File: config.mk
export PLATFORM = ihp-sg13g2
export DESIGN_NAME = mem_arbiter
export DESIGN_NICKNAME = d
export VERILOG_FILES = /design/src/rtl/mem_arbiter.sv
export SDC_FILE = /design/constraint.sdc
export NUM_CORES = 1
export LEC_CHECK = 0
export ABC_AREA = 1
export BUFFER_PORTS_ARGS = -buffer_cell sg13g2_buf_1
export CORE_UTILIZATION = 30
export CTS_CLUSTER_DIAMETER = 50
export DETAILED_ROUTE_END_ITERATION = 6
export PLACE_DENSITY = 0.76
export SLEW_MARGIN = 20
export SYNTH_ARGS = -nofsm -noshare
export SYNTH_HDL_FRONTEND = slang
export SYNTH_SLANG_ARGS = --single-unit
File: constraint.sdc
create_clock -name clk -period 1.1 [get_ports clk]
set_input_delay 0.33 -clock clk [delete_from_list [all_inputs] [get_ports clk]]
set_output_delay 0.33 -clock clk [all_outputs]
set_load 0.03 [all_outputs]
File: src/rtl/mem_arbiter.sv
// Two-port arbiter in front of a single-port 32-bit memory.
// Bounded-burst round robin; read data returns to the issuing port.
module mem_arbiter #(
  parameter int ADDR_WIDTH = 32,
  parameter int MAX_BURST  = 4,
  parameter int CNT_WIDTH  = 3
) (
  input  logic                  clk,
  input  logic                  rst,
  input  logic                  a_valid,
  output logic                  a_ready,
  input  logic                  a_write,
  input  logic [3:0]            a_wmask,
  input  logic [31:0]           a_wdata,
  input  logic [ADDR_WIDTH-1:0] a_addr,
  output logic                  a_rvalid,
  output logic [31:0]           a_rdata,
  input  logic                  b_valid,
  output logic                  b_ready,
  input  logic                  b_write,
  input  logic [3:0]            b_wmask,
  input  logic [31:0]           b_wdata,
  input  logic [ADDR_WIDTH-1:0] b_addr,
  output logic                  b_rvalid,
  output logic [31:0]           b_rdata,
  output logic                  mem_valid,
  output logic                  mem_write,
  output logic [3:0]            mem_wmask,
  output logic [31:0]           mem_wdata,
  output logic [ADDR_WIDTH-1:0] mem_addr,
  input  logic [31:0]           mem_rdata
);

  localparam logic [CNT_WIDTH-1:0] MAXB = CNT_WIDTH'(MAX_BURST);
  localparam logic [CNT_WIDTH-1:0] ONE  = CNT_WIDTH'(1);

  logic                 last;
  logic [CNT_WIDTH-1:0] cnt;
  logic                 rsel_a;
  logic                 rsel_b;
  logic                 gnt_a;
  logic                 gnt_b;
  logic                 sat;

  assign sat = (cnt >= MAXB);

  // Pick at most one port; last owner keeps it until its burst is spent.
  always_comb begin
    gnt_a = 1'b0;
    gnt_b = 1'b0;
    if (!rst) begin
      unique case (1'b1)
        (a_valid && !b_valid): gnt_a = 1'b1;
        (!a_valid && b_valid): gnt_b = 1'b1;
        (a_valid && b_valid && !sat): begin
          gnt_a = !last;
          gnt_b = last;
        end
        (a_valid && b_valid && sat): begin
          gnt_a = last;
          gnt_b = !last;
        end
        default: ;
      endcase
    end
  end

  assign a_ready = gnt_a;
  assign b_ready = gnt_b;

  // Steer the granted request onto the memory bus; idle bus is all zero.
  always_comb begin
    mem_valid = 1'b0;
    mem_write = 1'b0;
    mem_wmask = '0;
    mem_wdata = '0;
    mem_addr  = '0;
    if (gnt_a) begin
      mem_valid = 1'b1;
      mem_write = a_write;
      mem_wmask = a_wmask;
      mem_wdata = a_wdata;
      mem_addr  = a_addr;
    end else if (gnt_b) begin
      mem_valid = 1'b1;
      mem_write = b_write;
      mem_wmask = b_wmask;
      mem_wdata = b_wdata;
      mem_addr  = b_addr;
    end
  end

  // Track burst owner and length; an idle cycle ends the burst.
  always_ff @(posedge clk or posedge rst) begin
    if (rst) begin
      last <= 1'b0;
      cnt  <= '0;
    end else if (gnt_a || gnt_b) begin
      if (gnt_b == last) begin
        cnt <= sat ? MAXB : cnt + ONE;
      end else begin
        last <= gnt_b;
        cnt  <= ONE;
      end
    end else begin
      cnt <= '0;
    end
  end

  // Remember which port owns next cycle's read data.
  always_ff @(posedge clk or posedge rst) begin
    if (rst) begin
      rsel_a <= 1'b0;
      rsel_b <= 1'b0;
    end else begin
      rsel_a <= gnt_a && !a_write;
      rsel_b <= gnt_b && !b_write;
    end
  end

  assign a_rvalid = rsel_a;
  assign b_rvalid = rsel_b;
  assign a_rdata  = rsel_a ? mem_rdata : 32'h0;
  assign b_rdata  = rsel_b ? mem_rdata : 32'h0;

endmodule

* Yosys cells after proc, flatten, opt, wreduce, memory -nomap -nowiden
Cells that the tools add are included.
** Word-level totals
- Flip-flop bits (word level) :: 6
- Bits of input ports :: 174
- Output and inout port bits :: 138
- Word-level logic and storage cells :: 42
** Cells by class
- Add/subtract/negate cells :: 1
- $lt $le $gt $ge :: 1
- Equality and inequality tests :: 1
- Mux-type cells :: 19
- Bitwise gates (word level) :: 1
- Reductions and logical operators :: 15
** Operators with widths (number)
- 32-bit two-way mux :: 6
- 3-bit two-way mux :: 3
- 4-bit two-way mux :: 2
- 1-bit logical AND :: 7
- 1-bit logical NOT :: 6
- 1-bit two-way mux :: 6
- 1-bit one-hot mux with 3 select lines :: 2
- 3-bit by 1-bit adder with 3-bit output (second input constant) :: 1
- 3-bit greater-or-equal comparator (second input constant) :: 1
- 2-bit AND reduction :: 1
- 1-bit equality test :: 1
- 1-bit logical OR :: 1
- 1-bit NOT :: 1

* Longest topological paths before layout
Gate-level depths: netlist of the first run.
- Depth after elaboration :: 8
- Gate-level depth with buffers :: 7
- Depth with buffers taken out :: 7

* Worst setup path after synthesis of the first run
No wires, ideal clock.
- Path kind :: input to output
- Start point :: input port a_valid
- End point :: output port mem_addr[0]
- Data arrival time :: 0.964 ns
- Required time :: 0.770 ns
- Setup slack :: -0.194 ns
- Stages :: 5
- Buffers on the path :: 2
- Cells stage by stage :: nor2b_1 -> nand2_1 -> buf_8 -> buf_8 -> o21ai_1
** On the way
- Word-level cells in the longest chain between the ends :: 6
- Elaborated cells between the ends (all ways) :: 12
- Classes of those cells :: mux: 6; reduce/logical: 6
** RTL lines
- start: declaration :: line 10 : input logic a_valid,
- 1-bit logical AND / 1-bit logical NOT (equally long branches) :: line 55, 59, 54
- 1-bit logical AND (on tied branches) :: line 59, 54, 55
- 1-bit one-hot mux with 3 select lines :: line 52 : unique case (1'b1)
- 1-bit two-way mux :: line 51 : if (!rst) begin
- 32-bit two-way mux :: line 84 : end else if (gnt_b) begin
- 32-bit two-way mux (*) :: line 78 : if (gnt_a) begin
- end: declaration :: line 30 : output logic [ADDR_WIDTH-1:0] mem_addr,
Mark *: on every way between the ends. The rest lies on a longest branch, timed or not.

* Final worst setup path of the first run
- Start point :: register cnt[2]
- End point :: output port mem_addr[28]
** On the way
- Word-level cells in the longest chain between the ends :: 7
- Elaborated cells between the ends (all ways) :: 10
- Classes of those cells :: order compare: 1; mux: 6; reduce/logical: 3
** RTL lines
- start: declaration :: line 38 : logic [CNT_WIDTH-1:0] cnt;
- start signal: assignment :: line 100 : cnt <= sat ? MAXB : cnt + ONE;
- 3-bit greater-or-equal comparator (*) :: line 45 : assign sat = (cnt >= MAXB);
- 1-bit logical NOT :: line 55 : (a_valid && b_valid && !sat): begin
- 1-bit logical AND :: line 55
- 1-bit one-hot mux with 3 select lines :: line 52
- 1-bit two-way mux :: line 51
- 32-bit two-way mux :: line 84
- 32-bit two-way mux (*) :: line 78
Marks and branches as above.

==> results of run 1 <==
sequential cells by signal, summed over array words and instances, names as in the netlist:
register,flops
cnt,3
a_rvalid,1
b_rvalid,1
last,1
worst max-delay path by stage:
stage | from | endpoint | slack, ns | cells past startpoint
CTS | cnt[2]$_DFF_PP0_ | mem_addr[27] | -0.33 | 7
global route | cnt[2]$_DFF_PP0_ | mem_addr[21] | -0.44 | 7
detailed placement | a_valid | mem_addr[7] | -0.34 | 7
floorplan | a_valid | mem_addr[10] | -0.16 | 5
global placement | a_valid | mem_addr[15] | -0.31 | 7
finish | cnt[2]$_DFF_PP0_ | mem_addr[28] | -0.36 | 10
cells by family after synthesis:
group / count (synthesis) / synth area share [%]
xor+xnor: 1 / 0.446
compound gates: 73 / 20.5
simple gates: 149 / 33.7
flops: 6 / 9.03
buf+inv: 164 / 36.4
critical path: stages, from the launching register on:
cell and delay [ns]:
dfrbpq_2 0.19, xnor2_1 0.11, buf_1 0.09, nand2_2 0.04, nand2_2 0.06, inv_4 0.06, buf_16 0.09, buf_8 0.08
nand2_1 0.05, o21ai_1 0.05, buf_2 0.14
Yosys cell counts:
cell and number:
buf_8 15, nand2_2 1, a21o_1 1, xnor2_1 1, nand2_1 139, nor2b_2 1
nor2_1 5, buf_1 8, nand2b_1 1, dfrbpq_1 6, nand3_1 1, a21oi_1 1
inv_1 140, inv_4 1, nor2b_1 1, o21ai_1 71
metal layers:
metal	GRT usage, %	routed length, µm
Metal2	26.5	8280
Metal3	17.6	7840
Metal4	0.241	994
Metal5	0	22
through the flow:
stage | cells | power, mW | cell area (µm²)
2_1_floorplan | 393 | 0.849 | 3290
3_3_place_gp | 729 | 1.18 | 5690
3_5_place_dp | 729 | 1.19 | 5690
4_1_cts | 735 | 1.47 | 6290
5_1_grt | 740 | 1.68 | 6850
6_report | 740 | 1.58 | 6850
where the power goes:
part           internal (mW)  switching (mW)
Sequential             0.317         0.00956
Combinational          0.499           0.603
Clock                 0.0993          0.0548
Total                  0.915           0.667
timing repair:
item,in CTS,in global routing
pin swaps,9,16
setup buffers,3,5
setup endpoints to repair,126,128
resized for setup,138,112
final cells by class:
| class | instances | area [µm²] |
|---|---|---|
| Fill cell | 559 | 3730 |
| Inverter | 141 | 791 |
| Sequential cell | 6 | 301 |
| Clock buffer | 3 | 43.5 |
| Timing Repair Buffer | 367 | 3830 |
| Multi-Input combinational cell | 223 | 1890 |
==> impl_metrics.ini, run 1 <==
[finish]
synthToLayoutAreaGrowth_pct = 110
antennaDiodeCount = 0
final_common_cell = buf_1
drive_gt1_share_pct = 29.6
fin_nets = 916
final_cell_mix = buf_1 (198), inv_1 (130), buf_2 (118), nand2_1 (111), o21ai_1 (71)
fin_util_pct = 64.7

[timing]
finalSetupViolCount = 72
finClkSkew_ns = 0.00443
fin_tns_setup_ns = -23.24
fin_crit_ns = 1.46
fmax_mhz = 683
holdWs_ns = 0.303
final.setup.worst_slack_ns = -0.363
slew_headroom_pct = 93.3
maxSlewViolCount = 0
fin_crit_sh_pct = 133
rsz0062_at_grt = true
drv_fanout = 0
hold_violations = 0
tightest_slew_ns = 0.167

[global_route]
grt_usage_pct = 10.8
grt_max_degree = 9
grt_pass1_wl_mm = 23.4
grt_pass1_vias = 3195
gr-total-overflow = 0
antenna_found_initial = 0

[logic_synthesis]
synth_top_area_share_pct = 31.0
synth.area.top_cells = nand2_1 (31%), inv_1 (23%), o21ai_1 (20%)
synth_top_area_cell = nand2_1
synth.cell_area_mm2 = 0.00326
syn-num-nets = 567
ys_warn_count = 1
synth.avg_cell_area_um2 = 8.28
ys_ff_latch = 6
synth_cell_types = 16
netlist_instances = 393
ys_seq_area_share_pct = 9.03

[drt]
first_pass_iters = 5
drt_wl_total_mm = 17.1
drc = 0
vias = 3450
final_antenna_net_count = 0
wl_per_cell_um = 23.2
vias_per_cell = 4.66
drt_iter0_markers = 292

[critical_path]
path_class = flop to output port
crit_required_ns = 0.77
rrSetupSlack_ns = 0.07
cp_max_fo = 8
worstReg2RegEnd = cnt[1]$_DFF_PP0_
cp.arrival_ns = 1.13
cp-end-kind = output port
critPathLaunchType = flop
r2r_start = cnt[2]$_DFF_PP0_
reg2regPathDepth = 10

[min_path]
hold_class = primary input to flop
hold_depth = 2
min_from = a_write
min_to = a_rvalid$_DFF_PP0_

[clock_network]
numCtsBuffers = 3
cts_buffer_depth = 2
cts.htree.levels = 1
ctsHoldBuffers = 0
cts_sinks = 6
clk_latency_ns = 0.16
cts-root-buf = buf_4
cts_tree = done
cts.reportedPaths.clkPinSlew_ns = 0.03

[placed_design]
gp_congestion = 0.632
dp_hpwl_mm = 14.2
dpl_worst_slack_ns = -0.338
portBuffers = 311

[die]
io_pins = 312
n_tap_cell = 0
start_util_pct = 30.8
die_w_um = 139
dieArea_mm2 = 0.0194
num_rows = 27
dieHeight_um = 139
coreArea_mm2 = 0.0106

[run_status]
run_status = finished, violations left
violations = negative setup slack

[flow_run]
drv_cap = 0

[power_and_ir_drop]
p_leak_nw = 305
power.density_mw_per_mm2 = 231
ir_worst_vdd_mv = 4.53
Note: power is estimated with default switching activity, not from simulation.
==> run 2: changes to the inputs <==
BUFFER_PORTS_ARGS = -buffer_cell sg13g2_buf_4   (was -buffer_cell sg13g2_buf_1)
CTS_CLUSTER_SIZE = 5   (was unset)
==> impl_metrics.ini, run 2 (same netlist as run 1, synthesis figures left out) <==
[clock_network]
numCtsBuffers = 3
cts.htree.levels = 1
cts_tree = done
ctsHoldBuffers = 0
clk_latency_ns = 0.16
cts_sinks = 6
cts_buffer_depth = 2
cts-root-buf = buf_4
cts.reportedPaths.clkPinSlew_ns = 0.03

[critical_path]
rrSetupSlack_ns = 0.08
cp_top_family = buffers and inverters
cp-end-kind = output port
crit_chain = xnor2_1 > buf_2 > nand2_2 > nand2_2 > inv_8 > buf_16 > buf_16 > nand2_2 > o21ai_1 > buf_4
cp.arrival_ns = 1.18
cpMaxStageDelayCell = dfrbpq_2
crit_top_cell = nand2_2
path_buf_inv = 5
crit_required_ns = 0.77
cp_max_fo = 8
path_class = flop to output port
max_stage_delay_ns = 0.19
critPathLaunchType = flop

[timing]
drv_fanout = 0
final.setup.worst_slack_ns = -0.414
tightest_slew_ns = 0.164
maxSlewViolCount = 0
fin_crit_sh_pct = 138
finClkSkew_ns = 0.000956
finalSetupViolCount = 125
slew_headroom_pct = 93.4
fmax_mhz = 661
hold_violations = 0
rsz0062_at_grt = true
fin_tns_setup_ns = -28.61
fin_crit_ns = 1.51

[finish]
final_cell_mix = buf_4 (319), inv_1 (139), nand2_1 (85), o21ai_1 (71), nand2_2 (55)
fin_nets = 926
final_common_cell = buf_4
antennaDiodeCount = 0
synthToLayoutAreaGrowth_pct = 176
final_cells = 750
drive_gt1_share_pct = 55.7
regMostFlops = cnt
largest_reg_flops = 3

[run_status]
violations = negative setup slack
run_status = finished, violations left

[power_and_ir_drop]
power.density_mw_per_mm2 = 216
p_int_mw = 1.22
p_switching_mw = 0.708
clkPwrFrac_pct = 7.8
power_frac_seq_pct = 16.8
ir_worst_vdd_mv = 4.71
p_sw_share_pct = 36.6
finalPower_mw = 1.93
p_comb_share_pct = 75.4
p_leak_nw = 233

[drt]
drt_iter0_markers = 203
drc = 0
wl_per_cell_um = 26.3
first_pass_iters = 4
final_antenna_net_count = 0
vias = 3471
drt_wl_total_mm = 19.8
vias_per_cell = 4.63

[die]
io_pins = 312
dieArea_mm2 = 0.0194
dieHeight_um = 139
die_w_um = 139
coreArea_mm2 = 0.0106
start_util_pct = 30.8
num_rows = 27
n_tap_cell = 0

[placed_design]
gp_congestion = 0.636
dp_cells = 736
dp_hpwl_mm = 17.0
portBuffers = 311

[global_route]
grt_max_degree = 9
grt_pass1_vias = 3321
grt_usage_pct = 12.3
antenna_found_initial = 0
gr-total-overflow = 0
grt_pass1_wl_mm = 25.6

[min_path]
hold_class = primary input to flop

[flow_run]
drv_cap = 0
[run 2: cell count changes in the layout (fill, tap and decap cells not counted), sizes merged]
cell | previous run | this run
buf | 370 | 380
[run 2: final cells by class]
class | instances | area [µm²]
Clock buffer | 3 | 43.5
Fill cell | 404 | 1610
Multi-Input combinational cell | 223 | 1980
Sequential cell | 6 | 298
Timing Repair Buffer | 377 | 5870
Inverter | 141 | 782
[run 2: final timing paths]
check                                      start                  to  depth (start not counted)
worst min-delay path                     a_write  a_rvalid$_DFF_PP0_                          2
worst max register to register  cnt[2]$_DFF_PP0_    cnt[2]$_DFF_PP0_                          9
worst max-delay path            cnt[2]$_DFF_PP0_        mem_addr[31]                         10
worst min register to register  cnt[1]$_DFF_PP0_    cnt[1]$_DFF_PP0_                          2
max in group asynchronous                    rst  a_rvalid$_DFF_PP0_                          3
min in group asynchronous                    rst    last$_DFFE_PP0P_                          3
[run 2: power groups by stage]
stage	logic (mW)	clock network, mW	registers (mW)
final	1.46	0.150	0.325
after global routing	1.53	0.162	0.326
after CTS	1.29	0.155	0.323
after detailed placement	1.26	0	0.326
after global placement	1.24	0	0.324
after floorplan	0.524	0	0.325
[run 2: stage by stage]
stage                     hold WS (ns)  util [%]  setup WS [ns]  area [µm²]
after floorplan                  0.301         -         -0.158        3290
after global placement           0.320      75.8         -0.294        8030
after detailed placement         0.321      75.8         -0.313        8030
after CTS                        0.299      77.8         -0.390        8230
after global routing             0.301      84.8         -0.481        8970
final                            0.303      84.8         -0.414        8970
[run 2: layer usage]
metal	routed length [µm]	track usage, %	vias to the layer above	share of wire (%)
Metal5	0	0	-	0
Metal1	-	-	1821	-
Metal4	678	0.169	0	3.4
Metal2	9420	28.0	1536	48
Metal3	9660	21.8	114	49
[run 2: repair_timing]
item / in CTS / in global routing
setup buffers: 4 / 11
endpoints found under the setup margin: 125 / 127
resized for setup: 22 / 83
hold endpoints to repair: 0 / 0
pin swaps: 2 / 8
[run 2: worst register-to-register path: stages (launching register included)]
cell and delay, ns:
dfrbpq_2 0.19, xnor2_1 0.11, buf_2 0.11, nand2_2 0.06, nand2_2 0.08, buf_1 0.12
nand2_1 0.07, nand2_1 0.05, nand2_1 0.06, nor2_1 0.05
==> run 3: changes to the inputs <==
ABC_AREA = unset   (was 1)
CORE_UTILIZATION = 35   (was 30)
PLACE_DENSITY = 0.77   (was 0.76)
==> impl_metrics.ini, run 3 <==
[run_status]
run_status = finished, violations left
violations = negative setup slack

[finish]
synthToLayoutAreaGrowth_pct = 161
fin_nets = 907
antennaDiodeCount = 0
final_area_mm2 = 0.0117
regMostFlops = cnt
largest_reg_flops = 3
filler_cell_count = 203
final_cell_mix = buf_4 (219), buf_8 (133), nand3b_1 (69), a21o_2 (68), a21oi_2 (64)
drive_gt1_share_pct = 73.2
final_cells = 731
fin_util_pct = 94.8
final_common_cell = buf_4

[power_and_ir_drop]
p_leak_nw = 279
power.density_mw_per_mm2 = 229
ir_worst_vdd_mv = 4.67

[timing]
final.setup.worst_slack_ns = -0.462
rsz0062_at_grt = true
holdWs_ns = 0.298
drv_fanout = 0
fin_crit_ns = 1.56
slew_headroom_pct = 92.0
finalSetupViolCount = 86
maxSlewViolCount = 0
fin_crit_sh_pct = 142
tightest_slew_ns = 0.201
finClkSkew_ns = 0.00383
fmax_mhz = 640
hold_violations = 0

[die]
coreArea_mm2 = 0.0123
io_pins = 312
dieHeight_um = 148
start_util_pct = 36.3
die_w_um = 148
dieArea_mm2 = 0.0219
num_rows = 29
n_tap_cell = 0

[logic_synthesis]
ys_seq_area_share_pct = 6.57
synth.area.top_cells = a21o_1 (20%), nand3b_1 (20%), buf_8 (15%)
synth.cell_area_mm2 = 0.00447
ys_ff_latch = 6
yosys-top-cells-count = a21oi_1 (72), a21o_1 (69), nand3b_1 (69)
synth_top_area_share_pct = 19.6
synth.avg_cell_area_um2 = 12.3
synth-main-ff-cell = dfrbpq_1
ys_warn_count = 1
syn-num-nets = 536
synth_cell_types = 23
synth_most_common_cell = a21oi_1
netlist_instances = 362
synth_top_area_cell = a21o_1

[drt]
drt_wl_total_mm = 29.7
wl_per_cell_um = 40.6
final_antenna_net_count = 0
vias_per_cell = 6.54
first_pass_iters = 5
drc = 0
vias = 4783
drt_iter0_markers = 446

[clock_network]
clk_latency_ns = 0.17
numCtsBuffers = 3
cts-root-buf = buf_4
cts_tree = done
cts_buffer_depth = 2
cts_sinks = 6
cts.htree.levels = 1
cts.reportedPaths.clkPinSlew_ns = 0.04

[placed_design]
place_area_mm2 = 0.00926
portBuffers = 311
dpl_worst_slack_ns = -0.338
dp_cells = 713
gp_congestion = 0.602
dp_hpwl_mm = 19.3

[global_route]
grt_usage_pct = 14.2
grt_pass1_vias = 4047
grt_pass1_wl_mm = 34.5
gr-total-overflow = 0
antenna_found_initial = 0
grt_max_degree = 9

[critical_path]
rrSetupSlack_ns = 0.07
r2r_start = cnt[2]$_DFF_PP0_
worstReg2RegEnd = a_rvalid$_DFF_PP0_
path_class = flop to output port
critPathLaunchType = flop
reg2regPathDepth = 6
cp_max_fo = 8
cp.arrival_ns = 1.23
crit_required_ns = 0.77
cp-end-kind = output port

[min_path]
min_to = b_rvalid$_DFF_PP0_
hold_class = primary input to flop
hold_depth = 2
min_from = b_write

[flow_run]
drv_cap = 0
run 3: changes by cell type in the layout (fill, tap and decap cells not counted), sizes merged, moves of 2 or more:
cell	delta
buf	+42
inv	-140
nand3b	+69
nand2	-137
a21oi	+73
nand2b	+2
nor2b	+3
nor3	+2
and2	+65
a21o	+68
o21ai	-69
run 3: worst max-delay path by stage:
stage	slack, ns	end	start
6_report	-0.46	mem_addr[16]	cnt[2]$_DFF_PP0_
3_5_place_dp	-0.34	mem_wdata[9]	rst
3_3_place_gp	-0.30	mem_wdata[15]	b_valid
5_1_grt	-0.52	mem_addr[5]	cnt[2]$_DFF_PP0_
4_1_cts	-0.32	mem_addr[14]	last$_DFFE_PP0P_
2_1_floorplan	-0.10	mem_addr[0]	rst
run 3: cells by family (layout without fill, tap and decap cells):
| group | after synthesis | after routing | synth area share [%] |
|---|---|---|---|
| and+or+nand+nor | 153 | 153 | 36.5 |
| AOI/OAI and AO/OA | 146 | 146 | 35.5 |
| buffers and inverters | 54 | 423 | 20.5 |
| DFF | 6 | 6 | 6.57 |
| xor gates and xnor gates | 3 | 3 | 0.974 |
run 3: cell type report:
cell class	instances	area (µm²)	area share, %
Timing Repair Buffer	419	7580	65.0
Sequential cell	6	301	2.58
Multi-Input combinational cell	302	3730	32.0
Clock buffer	3	43.5	0.373
Inverter	1	5.44	0.0466
run 3: through the flow:
stage | setup TNS (ns) | power, mW
after global routing | -36.19 | 2.76
after global placement | -19.86 | 1.79
after CTS | -21.29 | 2.35
final | -30.91 | 2.68
after floorplan | -6.97 | 1.12
after detailed placement | -21.35 | 1.82
run 3: critical path, cell delays in order (launching register included):
cell and delay [ns]:
dfrbpq_2 0.20, xor2_1 0.21, buf_2 0.16, buf_16 0.09
buf_16 0.08, a21oi_2 0.07, a21o_2 0.16, buf_8 0.09
run 3: power by group:
group,internal [mW],switching (mW),total [mW]
registers,0.313,0.0131,0.326
logic,1.30,0.880,2.18
clock network,0.0997,0.0670,0.167
total,1.72,0.960,2.68
run 3: routing by layer:
layer	vias up	global-route usage, %	wire length, µm
Metal3	360	20.4	11500
Metal4	2	0.737	2780
Metal1	2021	-	-
Metal2	2400	37.7	15400
Metal5	-	0	18
run 3: what timing repair did:
action / in CTS / in global routing
setup buffers: 6 / 9
hold buffers: 0 / 0
setup endpoints to repair: 122 / 131
resized for setup: 167 / 99
pin swaps: 13 / 30
